==> config.mk <==
export PLATFORM = asap7
export DESIGN_NAME = cix_seq
export DESIGN_NICKNAME = d
export VERILOG_FILES = /design/src/rtl/cix_seq.sv
export SDC_FILE = /design/constraint.sdc
export NUM_CORES = 1
export LEC_CHECK = 0
export BUFFER_PORTS_ARGS = -buffer_cell BUFx2_ASAP7_75t_R
export CORE_MARGIN = 1.5
export CORE_UTILIZATION = 64
export CORNER = BC
export CTS_CLUSTER_SIZE = 28
export DETAILED_ROUTE_END_ITERATION = 6
export GPL_ROUTABILITY_DRIVEN = 0
export PLACE_DENSITY = 0.88
export SETUP_SLACK_MARGIN = 20.0
export SLEW_MARGIN = 10
export SYNTH_ARGS = -nofsm -noshare
export SYNTH_HDL_FRONTEND = slang
export SYNTH_SLANG_ARGS = --single-unit
==> constraint.sdc <==
# times in ps, capacitances in fF
create_clock -name clock -period 1020 [get_ports clock]
set_clock_uncertainty 10 [all_clocks]
set_input_delay 204 -clock clock [delete_from_list [all_inputs] [get_ports clock]]
set_output_delay 204 -clock clock [all_outputs]
set_load 2 [all_outputs]
==> src/rtl/cix_seq.sv <==
// cix_seq -- sequential wide CLZ / CTZ / POPCOUNT / ZERO-TEST controller.
//
// Walks an N-bit operand one W-bit chunk per clock (W = 2**ORDER,
// N = W*CHUNKS) through a single narrow bit-counter and accumulates the
// result, so wide bit counts need no wide combinational tree.
//
// Ports:
//   clock      rising-edge clock
//   reset      asynchronous active-low reset (0 = reset)
//   in_valid   request valid
//   in_ready   request accepted when in_valid & in_ready
//   in_op      2'b01 CLZ, 2'b10 CTZ, 2'b11 POPCOUNT, 2'b00 ZERO-TEST
//   in_data    N-bit operand
//   out_valid  result valid
//   out_ready  result consumed when out_valid & out_ready
//   out_count  CW-bit result count (0..N)
//   out_zero   1 when the latched operand was all zeros
//
// Build option:
//   CIX_SEQ_BACK_TO_BACK_EN  when defined, a new request may be accepted
//                            on the same edge as the output handshake,
//                            going straight from DONE to RUN.
module cix_seq #(
  parameter int ORDER  = 3,
  parameter int CHUNKS = 4,
  parameter int CW     = $clog2((2**ORDER)*CHUNKS) + 1
) (
  input  logic                           clock,
  input  logic                           reset,
  input  logic                           in_valid,
  output logic                           in_ready,
  input  logic [1:0]                     in_op,
  input  logic [(2**ORDER)*CHUNKS-1:0]   in_data,
  output logic                           out_valid,
  input  logic                           out_ready,
  output logic [CW-1:0]                  out_count,
  output logic                           out_zero
);

  localparam int W   = 2**ORDER;
  localparam int N   = W*CHUNKS;
  localparam int IW  = (CHUNKS > 1) ? $clog2(CHUNKS) : 1;
  localparam int CCW = ORDER + 1;          // per-chunk count, 0..W

  localparam logic [1:0] S_IDLE = 2'd0;
  localparam logic [1:0] S_RUN  = 2'd1;
  localparam logic [1:0] S_DONE = 2'd2;

  localparam logic [1:0] OP_ZT  = 2'b00;
  localparam logic [1:0] OP_CLZ = 2'b01;
  localparam logic [1:0] OP_CTZ = 2'b10;
  localparam logic [1:0] OP_POP = 2'b11;

  localparam logic [IW-1:0] IDX_LAST = IW'(CHUNKS-1);

  logic [1:0]     state_q;
  logic [N-1:0]   data_q;
  logic [1:0]     op_q;
  logic [IW-1:0]  idx_q;
  logic [CW-1:0]  acc_q;
  logic           zflag_q;

  logic [W-1:0]   chunk;
  logic           chunk_zero;
  logic [CCW-1:0] chunk_cnt;
  logic           last;
  logic [CW-1:0]  sum;
  logic           accept;

  // ---------------------------------------------------------------
  // Narrow bit-counter helpers
  // ---------------------------------------------------------------
  function automatic logic [CCW-1:0] lead_zeros(input logic [W-1:0] v);
    logic [CCW-1:0] n;
    logic           hit;
    n   = '0;
    hit = 1'b0;
    for (int unsigned i = 0; i < W; i++) begin
      if (!hit) begin
        if (v[W-1-i]) hit = 1'b1;
        else          n   = n + CCW'(1);
      end
    end
    return n;
  endfunction

  function automatic logic [CCW-1:0] trail_zeros(input logic [W-1:0] v);
    logic [CCW-1:0] n;
    logic           hit;
    n   = '0;
    hit = 1'b0;
    for (int unsigned i = 0; i < W; i++) begin
      if (!hit) begin
        if (v[i]) hit = 1'b1;
        else      n   = n + CCW'(1);
      end
    end
    return n;
  endfunction

  function automatic logic [CCW-1:0] ones(input logic [W-1:0] v);
    logic [CCW-1:0] n;
    n = '0;
    for (int unsigned i = 0; i < W; i++) n = n + CCW'(v[i]);
    return n;
  endfunction

  // ---------------------------------------------------------------
  // Datapath: select current chunk and count it
  // ---------------------------------------------------------------
  always_comb begin
    chunk = '0;
    for (int unsigned c = 0; c < CHUNKS; c++) begin
      if (idx_q == IW'(c)) chunk = data_q[c*W +: W];
    end
  end

  assign chunk_zero = (chunk == '0);

  always_comb begin
    chunk_cnt = '0;
    case (op_q)
      OP_CLZ:  chunk_cnt = lead_zeros(chunk);
      OP_CTZ:  chunk_cnt = trail_zeros(chunk);
      OP_POP:  chunk_cnt = ones(chunk);
      default: chunk_cnt = '0;
    endcase
  end

  // CLZ/CTZ stop at the first non-zero chunk; the end of the word always
  // stops the walk, so the index never leaves 0..CHUNKS-1.
  always_comb begin
    last = 1'b0;
    case (op_q)
      OP_CLZ:  last = (idx_q == '0)      || !chunk_zero;
      OP_CTZ:  last = (idx_q == IDX_LAST) || !chunk_zero;
      default: last = (idx_q == IDX_LAST);
    endcase
  end

  assign sum = acc_q + CW'(chunk_cnt);

  // ---------------------------------------------------------------
  // Handshakes
  // ---------------------------------------------------------------
`ifdef CIX_SEQ_BACK_TO_BACK_EN
  assign in_ready = reset & ((state_q == S_IDLE) |
                             ((state_q == S_DONE) & out_ready));
`else
  assign in_ready = reset & (state_q == S_IDLE);
`endif

  assign out_valid = (state_q == S_DONE);
  assign accept    = in_valid & in_ready;

  // ---------------------------------------------------------------
  // Control / state
  // ---------------------------------------------------------------
  // An accept can only happen in IDLE (or DONE with back-to-back
  // enabled, where it also completes the output handshake), so it is
  // handled ahead of the per-state behaviour.
  always_ff @(posedge clock or negedge reset) begin
    if (!reset) begin
      state_q   <= S_IDLE;
      data_q    <= '0;
      op_q      <= OP_ZT;
      idx_q     <= '0;
      acc_q     <= '0;
      zflag_q   <= 1'b0;
      out_count <= '0;
      out_zero  <= 1'b0;
    end else if (accept) begin
      state_q <= S_RUN;
      data_q  <= in_data;
      op_q    <= in_op;
      idx_q   <= (in_op == OP_CLZ) ? IDX_LAST : '0;
      acc_q   <= '0;
      zflag_q <= 1'b1;
    end else begin
      case (state_q)
        S_RUN: begin
          acc_q   <= sum;
          zflag_q <= zflag_q & chunk_zero;
          if (last) begin
            out_count <= sum;
            out_zero  <= zflag_q & chunk_zero;
            state_q   <= S_DONE;
          end else if (op_q == OP_CLZ) begin
            idx_q <= idx_q - IW'(1);
          end else begin
            idx_q <= idx_q + IW'(1);
          end
        end
        S_DONE: begin
          if (out_ready) state_q <= S_IDLE;
        end
        S_IDLE: ;
        default: state_q <= S_IDLE;
      endcase
    end
  end

endmodule

# After elaboration in Yosys (flattened, before gate mapping)

Cells that the tools add are included.

Input bits: 38
Word-level logic and storage cells: 156
Output and inout port bits: 9
Register bits after elaboration: 52

Equal/unequal tests: 13
Add/sub/neg operators: 24
Reduce and logical (&&, ||, !) cells: 10
Mux-type cells: 97
Bitwise logic cells: 4

Operators by type and width:

| operator            | count |
|---|---|
| $mux 4              | 42 |
| $add 4x1->4 const B | 14 |
| $mux 1              | 38 |
| $mux 8              | 4 |
| $add 4x1->4         | 4 |
| $mux 2              | 8 |
| $mux 6              | 2 |
| $pmux 4 s3          | 1 |
| $eq 2x2->1 const B  | 5 |
| $eq 2x1->1 const B  | 4 |
| $logic_not 8->1     | 1 |
| $add 6x4->6         | 1 |
| $pmux 2 s3          | 1 |
| $reduce_and 3->1    | 2 |
| $add 3x1->4         | 1 |
| $logic_not 2->1     | 2 |
| $add 2x1->3         | 1 |
| $and 1x1->1         | 3 |
| $ne 3x1->1 const B  | 1 |
| $ne 3x3->1 const B  | 1 |
| $add 1x1->2         | 1 |
| $add 2x1->2 const B | 1 |
| $logic_or 1x1->1    | 2 |
| $ne 2x1->1 const B  | 1 |
| 7 further kinds     | 7 |

# Longest topological paths before layout

Gate-level depths: netlist of run 1.

Word-level depth: 38
Gate-level depth with buffers: 22
Depth with buffers taken out: 19

# Worst setup path before layout of run 1

OpenSTA, ideal clock, no wires.

Kind: register -> register
Start: register idx_q[1]
End: register out_count[4]
Data required time: 995.3 ps
Arrival: 532.5 ps
Cell stages (with the launch flop): 23
Path slack: 462.8 ps
Buffers on the path: 3
Library setup time: 14.7 ps
Period minus slack after synthesis: 557.2 ps
Cell sequence: DFFASRHQNx1 BUFx12f BUFx12f AND2x2 AOI211x1 OR2x2 INVx1 FAx1 FAx1 FAx1 INVx1 NOR2x1 FAx1 INVx1 AOI221x1 INVx1 FAx1 INVx1 AO221x1 AO21x1 BUFx2 XNOR2x2 OA21x2

Cells in the longest elaborated chain, start to end: 36
Elaborated cells on any way between the ends: 115
Those cells by class: add/sub (22); eq/ne (3); mux (84); reduce/logical (6)

Ends and longest elaborated chain:

| what                                  | line     | source |
|---|---|---|
| start: declaration                    | 59       | `logic [IW-1:0] idx_q;` |
| start signal: assignment              | 176      | `idx_q <= (in_op == OP_CLZ) ? IDX_LAST : '0;` |
| start signal: assignment              | 189      | `idx_q <= idx_q - IW'(1);` |
| start signal: assignment              | 191      | `idx_q <= idx_q + IW'(1);` |
| $logic_not 2->1                       | 114, 135 |  |
| $mux 8 (4 in a row)                   | 114      | `if (idx_q == IW'(c)) chunk = data_q[c*W +: W];` |
| $mux 1, on equally long branches      | 94, 80   |  |
| $mux 4                                | 122      | `case (op_q)` |
| $add 4x1->4, on equally long branches | 95, 81   |  |
| $mux 4, on equally long branches      | 94, 80   |  |
| $mux 4, on equally long branches      | 93, 79   |  |
| $mux 4                                | 122      |  |
| [... 17 more ...]                     | --       |  |
| $mux 4, on equally long branches      | 94, 80   |  |
| $mux 4, on equally long branches      | 93, 79   |  |
| $mux 4                                | 122      |  |
| $add 4x1->4, on equally long branches | 95, 81   |  |
| $mux 4, on equally long branches      | 94, 80   |  |
| $mux 4, on equally long branches      | 93, 79   |  |
| $pmux 4 s3                            | 122      |  |
| $add 6x4->6                           | 141      | `assign sum = acc_q + CW'(chunk_cnt);` |
| end signal: assignment                | 185      | `out_count <= sum;` |
| end: declaration                      | 36       | `output logic [CW-1:0] out_count,` |

Parallel ways exist; a longest one is shown, timed or not. The select of a mux whose other input is x is not followed.
A chain may end at the register's enable or synchronous reset.

# Final worst setup path of run 1

Same ends and word-level chain as after synthesis.

==> impl_metrics.csv, run 1 <==
group,metric,value,unit
run_status,status,"finished clean",
clocking,cts.repair.resized,0,
grt,grt_max_degree,54,
finish,antenna_cells,0,
yosys,synth_simple_gate_area_frac,0.221,
timing,tightest_slew,181,ps
grt,grt_overflow,0,
floorplan,die_x,11.9,um
floorplan,ioPinCount,47,
clocking,post-cts-setup-buffer-count,0,
critical_path,path_buf_inv,6,
timing,finalHoldViolations,0,
clocking,numCtsBuffers,5,
yosys,synthAdderAreaFrac,0.0226,
place,dp_hpwl,685,um
timing,grt_setup_unrepaired,"false",
drt,viasPerCell,6.90,
yosys,synth_area_leaders,"DFFASRHQNx1 (39%), AO21x1 (8.6%), NOR2x1 (6.2%)",
timing,drv_slew,0,
yosys,synth_compound_area_frac,0.267,
critical_path,arrival,690,ps
floorplan,dieHeight,11.9,um
finish,regArea,19.7,um^2
drt,vias,3473,
clocking,clk_pin_slew_worst_paths,33,ps
critical_path,endpoint_kind,"flip-flop",
yosys,yosysWarnings,1,
timing,setup_violations,0,
finish,multi_input_area,27.6,um^2
floorplan,rows,32,
critical_path,max_stage_delay,105,ps
timing,slew_headroom,0.433,
clocking,ctsHtreeMaxLevel,2,
clocking,cts-root-buf,"BUFx2",
yosys,synth-xor-area-share,0.0318,
grt,grtUsagem4,0.0239,
yosys,synthCells,354,
critical_path,cp_cell_sequence,"INVx4 -> AOI211x1 -> OR2x2 -> INVx1 -> FAx1 -> FAx1 -> FAx1 -> INVx1 -> NOR2x1 -> FAx1 -> INVx1 -> AOI221x1 -> INVx1 -> FAx1 -> INVx1 -> AO221x1 -> AO21x1 -> XNOR2x2 -> OA21x2",
yosys,synth.largest_area_cell,"DFFASRHQNx1",
grt,grtUsagem3,0.167,
clocking,cts_tree,"built",
yosys,ys_types,44,
critical_path,reg2reg_from,"idx_q[1]",
finish,area_growth,12.2,%
clocking,cts_num_sinks,52,
critical_path,slowest_stage,"DFFASRHQNx1",
timing,tns,0,ps
floorplan,initial_core_util,0.662,
grt,grt_use_m2,0.177,
floorplan,die_area,142,um^2
critical_path,crit_start,"idx_q[1]",
timing,fmaxAchievable,1500,MHz
yosys,netlist_area,51.0,um^2
grt,grt_pass1_vias,3227,
drt,drcViolationCount,0,
clocking,clk_latency,42,ps
critical_path,path_class,"flip-flop to flip-flop",
drt,routedWlPerCell,1.78,um
yosys,synth_comb_area_leader,"compound AO/OA/AOI/OAI gates",
yosys,ys_ff_latch,52,
timing,min_period,667,ps
grt,grtUsageTotal,0.0805,
hold_path,min-delay-start,"out_zero",
yosys,postSynthAreaPerCell,0.144,um^2
grt,grt.busiest_layer,"M2",
drt,postRouteAntennaNets,0,
critical_path,cp_max_fo,27,
critical_path,required,1043,ps
finish,finalNetCount,482,
drt,drt_iter0_drc,117,
hold_path,hold_path_class,"flip-flop to flip-flop",
grt,grt_pass1_wl,1.50,mm
drt,firstDrtPassIters,4,
yosys,synth.yosys.seq_area_share,0.387,
clocking,cts_buffer_depth,2,
floorplan,core-area,77.0,um^2
critical_path,crit_family,"adder cells",
drt,wirelength,893,um
critical_path,start_kind,"flip-flop",
yosys,netlist.area_leader.share,0.387,
finish,drive_gt1_frac,0.287,
clocking,hold_buffers,0,
run,drv_cap,0,
finish,fillers,396,
timing,period_share,0.654,
place,portBuffers,46,
## cell usage after synthesis, drive strengths merged
| cell type | instances |
|---|---|
| OAI21 | 6 |
| XOR2 | 1 |
| AO31 | 2 |
| OR5 | 1 |
| AND2 | 21 |
| DFFASRHQN | 52 |
| OR4 | 10 |
| MAJ | 1 |
| FA | 5 |
| OR2 | 4 |
| OA22 | 1 |
| AND4 | 4 |
| AO32 | 2 |
| NOR2 | 36 |
| AND3 | 17 |
| BUF | 19 |
| AO211 | 10 |
| NOR3 | 3 |
| AO21 | 50 |
| INV | 37 |
| NAND2 | 17 |
| OR3 | 7 |
| OA21 | 4 |
| AOI22 | 1 |
| AOI21 | 2 |
| TIEHI | 1 |
| XNOR2 | 9 |
| NAND3 | 1 |
| AOI211 | 9 |
| OA211 | 14 |
| AOI221 | 1 |
| AO221 | 3 |
| OA221 | 3 |
## through the flow
stage          setup WS (ps)  utilization  cells  hold slack [ps]  area (um^2)
2_1_floorplan            463            -    405             26.9         53.2
3_3_place_gp             382        0.734    496             27.9         56.5
3_5_place_dp             362        0.734    496             28.2         56.5
4_1_cts                  358        0.743    503             28.9         57.2
5_1_grt                  332        0.743    503             29.5         57.2
6_report                 353        0.743    503             28.6         57.2
## final cells by class
cell class                 count  area share
sequential                    52       0.345
timing repair buffer          46      0.0586
tie                           52      0.0398
clock buffer                   7      0.0125
inverter                      37      0.0293
multi-input combinational    245       0.483
tap                           64      0.0326
## worst register-to-register path, stage delays in order (launching register included)
cell and delay (ps):
DFFASRHQNx1 105, INVx4 48, AOI211x1 34, OR2x2 26, INVx1 9, FAx1 43
FAx1 63, FAx1 61, INVx1 19, NOR2x1 16, FAx1 41, INVx1 11
AOI221x1 21, INVx1 18, FAx1 28, INVx1 11, AO221x1 21, AO21x1 30
XNOR2x2 29, OA21x2 15
## per-layer routing
layer / vias to the layer above / wire [um]
M7: - / 0
M6: 0 / 0
M5: 0 / 38
M4: 32 / 92
M3: 232 / 454
M2: 1877 / 307
M1: 1332 / -
## worst paths after layout
path                                      to  cells past startpoint  slack, ps
worst max-delay path            out_count[4]                     19        353
worst min-delay path                out_zero                      1         29
worst max register to register  out_count[4]                     19        353
worst min register to register      out_zero                      1         29
max in group asynchronous         data_q[21]                      1        783
min in group asynchronous           out_zero                      1        181
## sequential cells by signal (all words and copies together), names as in the netlist
name and count:
acc_q 6, out_count 6, zflag_q 1, state_q 2, op_q 2, out_zero 1
data_q 32, idx_q 2
## layout by cell type, fill, tap and decap left out, types with 2 or more instances in the layout
master	synthesis	final
DFFASRHQNx1	52	52
AO32x1	2	2
BUFx8	0	2
AO221x1	3	3
AOI21x1	2	2
OR3x1	7	7
AO21x1	50	50
OR2x2	4	4
AND2x2	20	20
INVx1	35	35
AND3x1	17	17
XNOR2x2	8	8
OA221x2	3	3
AO31x2	2	2
NOR2x1	36	36
NAND2x1	16	16
TIEHIx1	1	52
OA21x2	4	4
OA211x2	14	14
OAI21x1	6	6
OR4x1	9	9
BUFx2	13	51
NOR3x1	3	3
FAx1	5	5
AND4x1	4	4
AO211x2	10	10
AOI211x1	9	9
## logic make-up after synthesis
group	count (synthesis)
compound gates	108
xor+xnor	10
fa+ha+maj	6
buf+inv	56
flops	52
other cells	1
simple gates	121
Power of run 1 is left out: the tool's default activity adds up to more than one toggle a clock period on the data nets, which glitch-free logic cannot reach.
==> run 2, diff against run 1 <==
--- a/config.mk
+++ b/config.mk
@@ -7,12 +7,12 @@
 export LEC_CHECK = 0
 export BUFFER_PORTS_ARGS = -buffer_cell BUFx2_ASAP7_75t_R
 export CORE_MARGIN = 1.5
-export CORE_UTILIZATION = 64
+export CORE_UTILIZATION = 59
 export CORNER = BC
 export CTS_CLUSTER_SIZE = 28
 export DETAILED_ROUTE_END_ITERATION = 6
 export GPL_ROUTABILITY_DRIVEN = 0
-export PLACE_DENSITY = 0.88
+export PLACE_DENSITY = 0.82
 export SETUP_SLACK_MARGIN = 20.0
 export SLEW_MARGIN = 10
 export SYNTH_ARGS = -nofsm -noshare
==> constraint.sdc (replaced) <==
# times in ps, capacitances in fF
create_clock -name clock -period 670 [get_ports clock]
set_clock_uncertainty 10 [all_clocks]
set_input_delay 134 -clock clock [delete_from_list [all_inputs] [get_ports clock]]
set_output_delay 134 -clock clock [all_outputs]
set_load 2 [all_outputs]
==> run 2 against run 1 <==
  * Non-clock buffer count rose by 4
  * Worst hold slack gained 0.96 ps
  * Sequential share of layout area down 0.19 points
  * Count of clock-buffer cells in the layout shrank 2
  * Global-route usage is 0.71 points lower
  * Design area increased by 0.56%
  * Highest routed layer unchanged
==> impl_metrics.csv, run 2 (synthesized netlist as in run 1, its figures left out) <==
group,metric,value,unit
run_status,status,"finished clean",
critical_path,cp_cell_sequence,"INVx4 -> AOI211x1 -> OR2x2 -> INVx1 -> FAx1 -> FAx1 -> FAx1 -> INVx1 -> NOR2x1 -> FAx1 -> INVx1 -> AOI221x1 -> INVx1 -> FAx1 -> INVx1 -> AO221x1 -> AO21x1 -> XNOR2x2 -> OA21x2",
floorplan,rows,33,
timing,tightest_slew,196,ps
finish,drive_gt1_frac,0.295,
critical_path,start_kind,"flip-flop",
finish,area_growth,12.8,%
critical_path,cp_max_fo,17,
floorplan,ioPinCount,47,
clocking,hold_buffers,0,
timing,period_share,0.912,
place,portBuffers,46,
drt,vias,3425,
run,drv_cap,0,
timing,setup_violations,0,
drt,wl_m4,84,um
hold_path,min_delay_path_depth,1,
critical_path,crit_start,"idx_q[1]",
grt,grtUsageTotal,0.0734,
floorplan,initial_core_util,0.620,
critical_path,reg2reg_depth,19,
floorplan,die_x,12.3,um
critical_path,endpoint_kind,"flip-flop",
drt,drcViolationCount,0,
drt,wl_m2,318,um
drt,viasPerCell,6.72,
clocking,cts_buffer_depth,2,
finish,antenna_cells,0,
finish,top_register,"data_q",
drt,routedWlPerCell,1.77,um
clocking,post-cts-setup-buffer-count,0,
clocking,ctsHtreeMaxLevel,2,
critical_path,reg2reg_to,"out_count[4]",
clocking,cts_tree,"built",
clocking,cts.repair.resized,0,
timing,finalHoldViolations,0,
critical_path,reg2reg_slack,59,ps
drt,drt_iter0_drc,73,
critical_path,crit_family,"adder cells",
finish,final_cell_mix,"DFFASRHQNx1 (52), TIEHIx1 (52), BUFx2 (51), AO21x1 (50), NOR2x1 (36)",
grt,grt_max_degree,54,
drt,firstDrtPassIters,4,
grt,grt_pass1_vias,3323,
floorplan,die_area,151,um^2
clocking,clk_pin_slew_worst_paths,37,ps
timing,drv_slew,0,
place,dp_hpwl,706,um
clocking,cts_num_sinks,52,
clocking,cts-root-buf,"BUFx2",
timing,fmaxAchievable,1640,MHz
hold_path,min-delay-start,"out_zero",
floorplan,core-area,82.3,um^2
critical_path,slowest_stage,"DFFASRHQNx1",
critical_path,path_class,"flip-flop to flip-flop",
finish,finalNetCount,486,
clocking,numCtsBuffers,5,
clocking,clk_latency,44,ps
finish,biggestRegsByFlops,"data_q x32, acc_q x6, out_count x6",
drt,wirelength,901,um
timing,min_period,611,ps
critical_path,reg2reg_from,"idx_q[1]",
critical_path,path_buf_inv,6,
grt,grt_overflow,0,
drt,postRouteAntennaNets,0,
timing,grt_setup_unrepaired,"false",
critical_path,required,691,ps
timing,slew_headroom,0.388,
hold_path,hold_path_class,"flip-flop to flip-flop",
drt,dr_wl_m3,460,um
hold_path,hold_end,"out_zero",
floorplan,dieHeight,12.3,um
finish,largest_reg_flops,32,
grt,grt_pass1_wl,1.50,mm
critical_path,arrival,632,ps
critical_path,max_stage_delay,71,ps
timing,tns,0,ps
-- run 2: changes by cell type in the layout (fill, tap and decap cells not counted) --
cell	previous run	this run
BUFx3	0	4
BUFx8	2	0
INVx3	0	1
INVx4	1	2
INVx5	0	1
-- run 2: final cells by class --
| type | instances | area, um^2 |
|---|---|---|
| Clock buffer | 5 | 0.365 |
| Clock inverter | 3 | 0.262 |
| Fill cell | 428 | 24.8 |
| Inverter | 37 | 1.68 |
| Multi-Input combinational cell | 245 | 27.6 |
| Sequential cell | 52 | 19.7 |
| Tap cell | 66 | 1.92 |
| Tie cell | 52 | 2.27 |
| Timing Repair Buffer | 50 | 3.70 |
-- run 2: worst max path at each step --
stage                         endpoint  slack, ps  cells past startpoint
after floorplan           out_count[4]        113                     22
after global placement    out_count[4]         88                     19
after detailed placement  out_count[4]         69                     19
after CTS                 out_count[4]         61                     19
after global routing      out_count[4]         37                     19
final                     out_count[4]         59                     19
-- run 2: worst register-to-register path, stage by stage (launching register included) --
cell and delay [ps]:
DFFASRHQNx1 71, INVx4 29, AOI211x1 31, OR2x2 25, INVx1 9, FAx1 42, FAx1 63, FAx1 60
INVx1 18, NOR2x1 16, FAx1 41, INVx1 11, AOI221x1 21, INVx1 17, FAx1 27, INVx1 11
AO221x1 22, AO21x1 30, XNOR2x2 29, OA21x2 15
-- run 2: per-layer routing --
metal	part of all wire	GRT usage
M7	0	0
M6	0	0
M5	0.041	0.0191
M4	0.093	0.0233
M3	0.51	0.157
M2	0.35	0.156
-- run 2: metrics by stage --
step           hold slack [ps]  setup slack, ps  cell area, um^2  utilization  instances
2_1_floorplan             26.9              113             53.2            -        405
3_3_place_gp              28.0             87.5             56.9        0.691        502
3_5_place_dp              29.0             69.1             56.9        0.691        502
4_1_cts                   29.7             61.4             57.5        0.699        510
5_1_grt                   30.7             36.7             57.5        0.699        510
6_report                  29.6             58.6             57.5        0.699        510
Power of run 2 is left out for the same reason.
==> run 3, diff against run 2 <==
--- a/config.mk
+++ b/config.mk
@@ -6,7 +6,7 @@
 export NUM_CORES = 1
 export LEC_CHECK = 0
 export BUFFER_PORTS_ARGS = -buffer_cell BUFx2_ASAP7_75t_R
-export CORE_MARGIN = 1.5
+export CORE_MARGIN = 1
 export CORE_UTILIZATION = 59
 export CORNER = BC
 export CTS_CLUSTER_SIZE = 28
==> run 3 against run 2 <==
  * Design area is 0.23% higher
  * Fmax increased by 0.56%
  * Global-route usage up 1.8 points
  * Sequential cell count did not move
  * Critical path depth is the same
  * Count of clock-buffer cells in the layout rose by 2
  * Largest cell class unchanged
==> impl_metrics.csv, run 3 (synthesized netlist as in run 1, its figures left out) <==
group,metric,value,unit
critical_path,slowest_stage,"DFFASRHQNx1",
critical_path,arrival,630,ps
timing,tns,0,ps
clocking,cts_buffer_depth,2,
timing,tightest_slew,201,ps
drt,wl_m4,78,um
timing,finalHoldViolations,0,
grt,grt_max_degree,54,
finish,multi_input_area,27.6,um^2
timing,drv_slew,0,
clocking,cts_num_sinks,52,
drt,postRouteAntennaNets,0,
place,placed_cells,502,
floorplan,initial_core_util,0.601,
critical_path,endpoint,"out_count[4]",
timing,setup_violations,0,
clocking,hold_buffers,0,
critical_path,path_class,"flip-flop to flip-flop",
finish,area_growth,13.1,%
finish,top_register,"data_q",
run,drv_cap,0,
timing,period_share,0.907,
finish,fillers,440,
drt,firstDrtPassIters,5,
clocking,numCtsBuffers,5,
critical_path,reg2reg_depth,19,
timing,min_period,608,ps
finish,biggestRegsByFlops,"data_q x32, acc_q x6, out_count x6",
clocking,cts-root-buf,"BUFx2",
clocking,cts.repair.resized,0,
finish,drive_gt1_frac,0.292,
grt,grtUsageTotal,0.0910,
finish,fin_cells,510,
floorplan,rows,34,
drt,vias,3518,
run_status,status,"finished clean",
floorplan,die_area,128,um^2
critical_path,cpMostUsedCell,"FAx1",
drt,drcViolationCount,0,
drt,drt_iter0_drc,53,
timing,slew_headroom,0.373,
place,portBuffers,46,
drt,dr_wl_m3,485,um
clocking,cts_tree,"built",
critical_path,crit_start,"idx_q[1]",
clocking,clk_latency,44,ps
critical_path,cp_cell_sequence,"BUFx3 -> NAND2x1 -> OA211x2 -> NOR2x1 -> FAx1 -> FAx1 -> FAx1 -> INVx1 -> NOR2x1 -> FAx1 -> INVx1 -> AOI221x1 -> INVx1 -> FAx1 -> INVx1 -> AO221x1 -> AO21x1 -> XNOR2x2 -> OA21x2",
drt,wirelength,899,um
drt,wl_m2,303,um
critical_path,max_stage_delay,65,ps
floorplan,dieHeight,11.3,um
finish,finalNetCount,484,
floorplan,core-area,84.8,um^2
floorplan,ioPinCount,47,
clocking,clk_pin_slew_worst_paths,36,ps
critical_path,cp_max_fo,21,
timing,grt_setup_unrepaired,"false",
drt,routedWlPerCell,1.76,um
finish,antenna_cells,0,
floorplan,die_x,11.3,um
clocking,ctsHtreeMaxLevel,2,
finish,fin_util,0.680,
critical_path,required,692,ps
hold_path,hold_path_class,"flip-flop to flip-flop",
clocking,post-cts-setup-buffer-count,0,
timing,fmaxAchievable,1640,MHz
critical_path,reg2reg_slack,62,ps
critical_path,reg2reg_to,"out_count[4]",
drt,viasPerCell,6.90,
grt,grt_overflow,0,
finish,regArea,19.7,um^2
grt,grt_pass1_wl,1.49,mm
finish,largest_reg_flops,32,
finish,final_cell_mix,"DFFASRHQNx1 (52), TIEHIx1 (52), BUFx2 (51), AO21x1 (50), NOR2x1 (36)",
critical_path,start_kind,"flip-flop",
place,dp_hpwl,696,um
critical_path,endpoint_kind,"flip-flop",
grt,grt_pass1_vias,3329,
critical_path,reg2reg_from,"idx_q[1]",
## run 3: how the worst min path moves through the flow
| stage | startpoint | end | slack [ps] | cells past startpoint |
|---|---|---|---|---|
| floorplan | out_zero | out_zero | 27 | 1 |
| global placement | out_zero | out_zero | 28 | 1 |
| detailed placement | out_zero | out_zero | 28 | 1 |
| CTS | out_zero | out_zero | 29 | 1 |
| global route | out_zero | out_zero | 30 | 1 |
| finish | out_zero | out_zero | 29 | 1 |
## run 3: metal layers
layer / GRT usage / vias up / part of all wire
M7: 0 / - / 0
M6: 0 / 0 / 0
M1: - / 1339 / -
M4: 0.0271 / 41 / 0.087
M5: 0.0225 / 0 / 0.036
M2: 0.190 / 1921 / 0.34
M3: 0.201 / 217 / 0.54
## run 3: worst max-delay path, delay by kind of cell (launching register included)
| kind | cells | cell delay, ps |
|---|---|---|
| flip-flops | 1 | 65 |
| buffers and inverters | 5 | 92 |
| adder cells (fa/ha/maj) | 5 | 237 |
| AND/OR/NAND/NOR | 3 | 42 |
| AO/OA/AOI/OAI | 5 | 118 |
| XOR/XNOR | 1 | 28 |
## run 3: area by class of cell
class	count	share of cell area
Clock inverter	1	0.00177
Timing Repair Buffer	48	0.0612
Sequential cell	52	0.342
Inverter	37	0.0291
Clock buffer	7	0.0134
Tie cell	52	0.0395
Tap cell	68	0.0344
Multi-Input combinational cell	245	0.479
## run 3: per-stage QoR
stage	hold WS (ps)	area [um^2]	worst slack [ps]
6_report	29.0	57.6	62.0
5_1_grt	30.1	57.6	42.1
4_1_cts	29.3	57.6	64.0
3_5_place_dp	28.5	56.8	70.9
3_3_place_gp	28.0	56.8	85.7
2_1_floorplan	26.9	53.2	113
Power of run 3 is left out for the same reason.
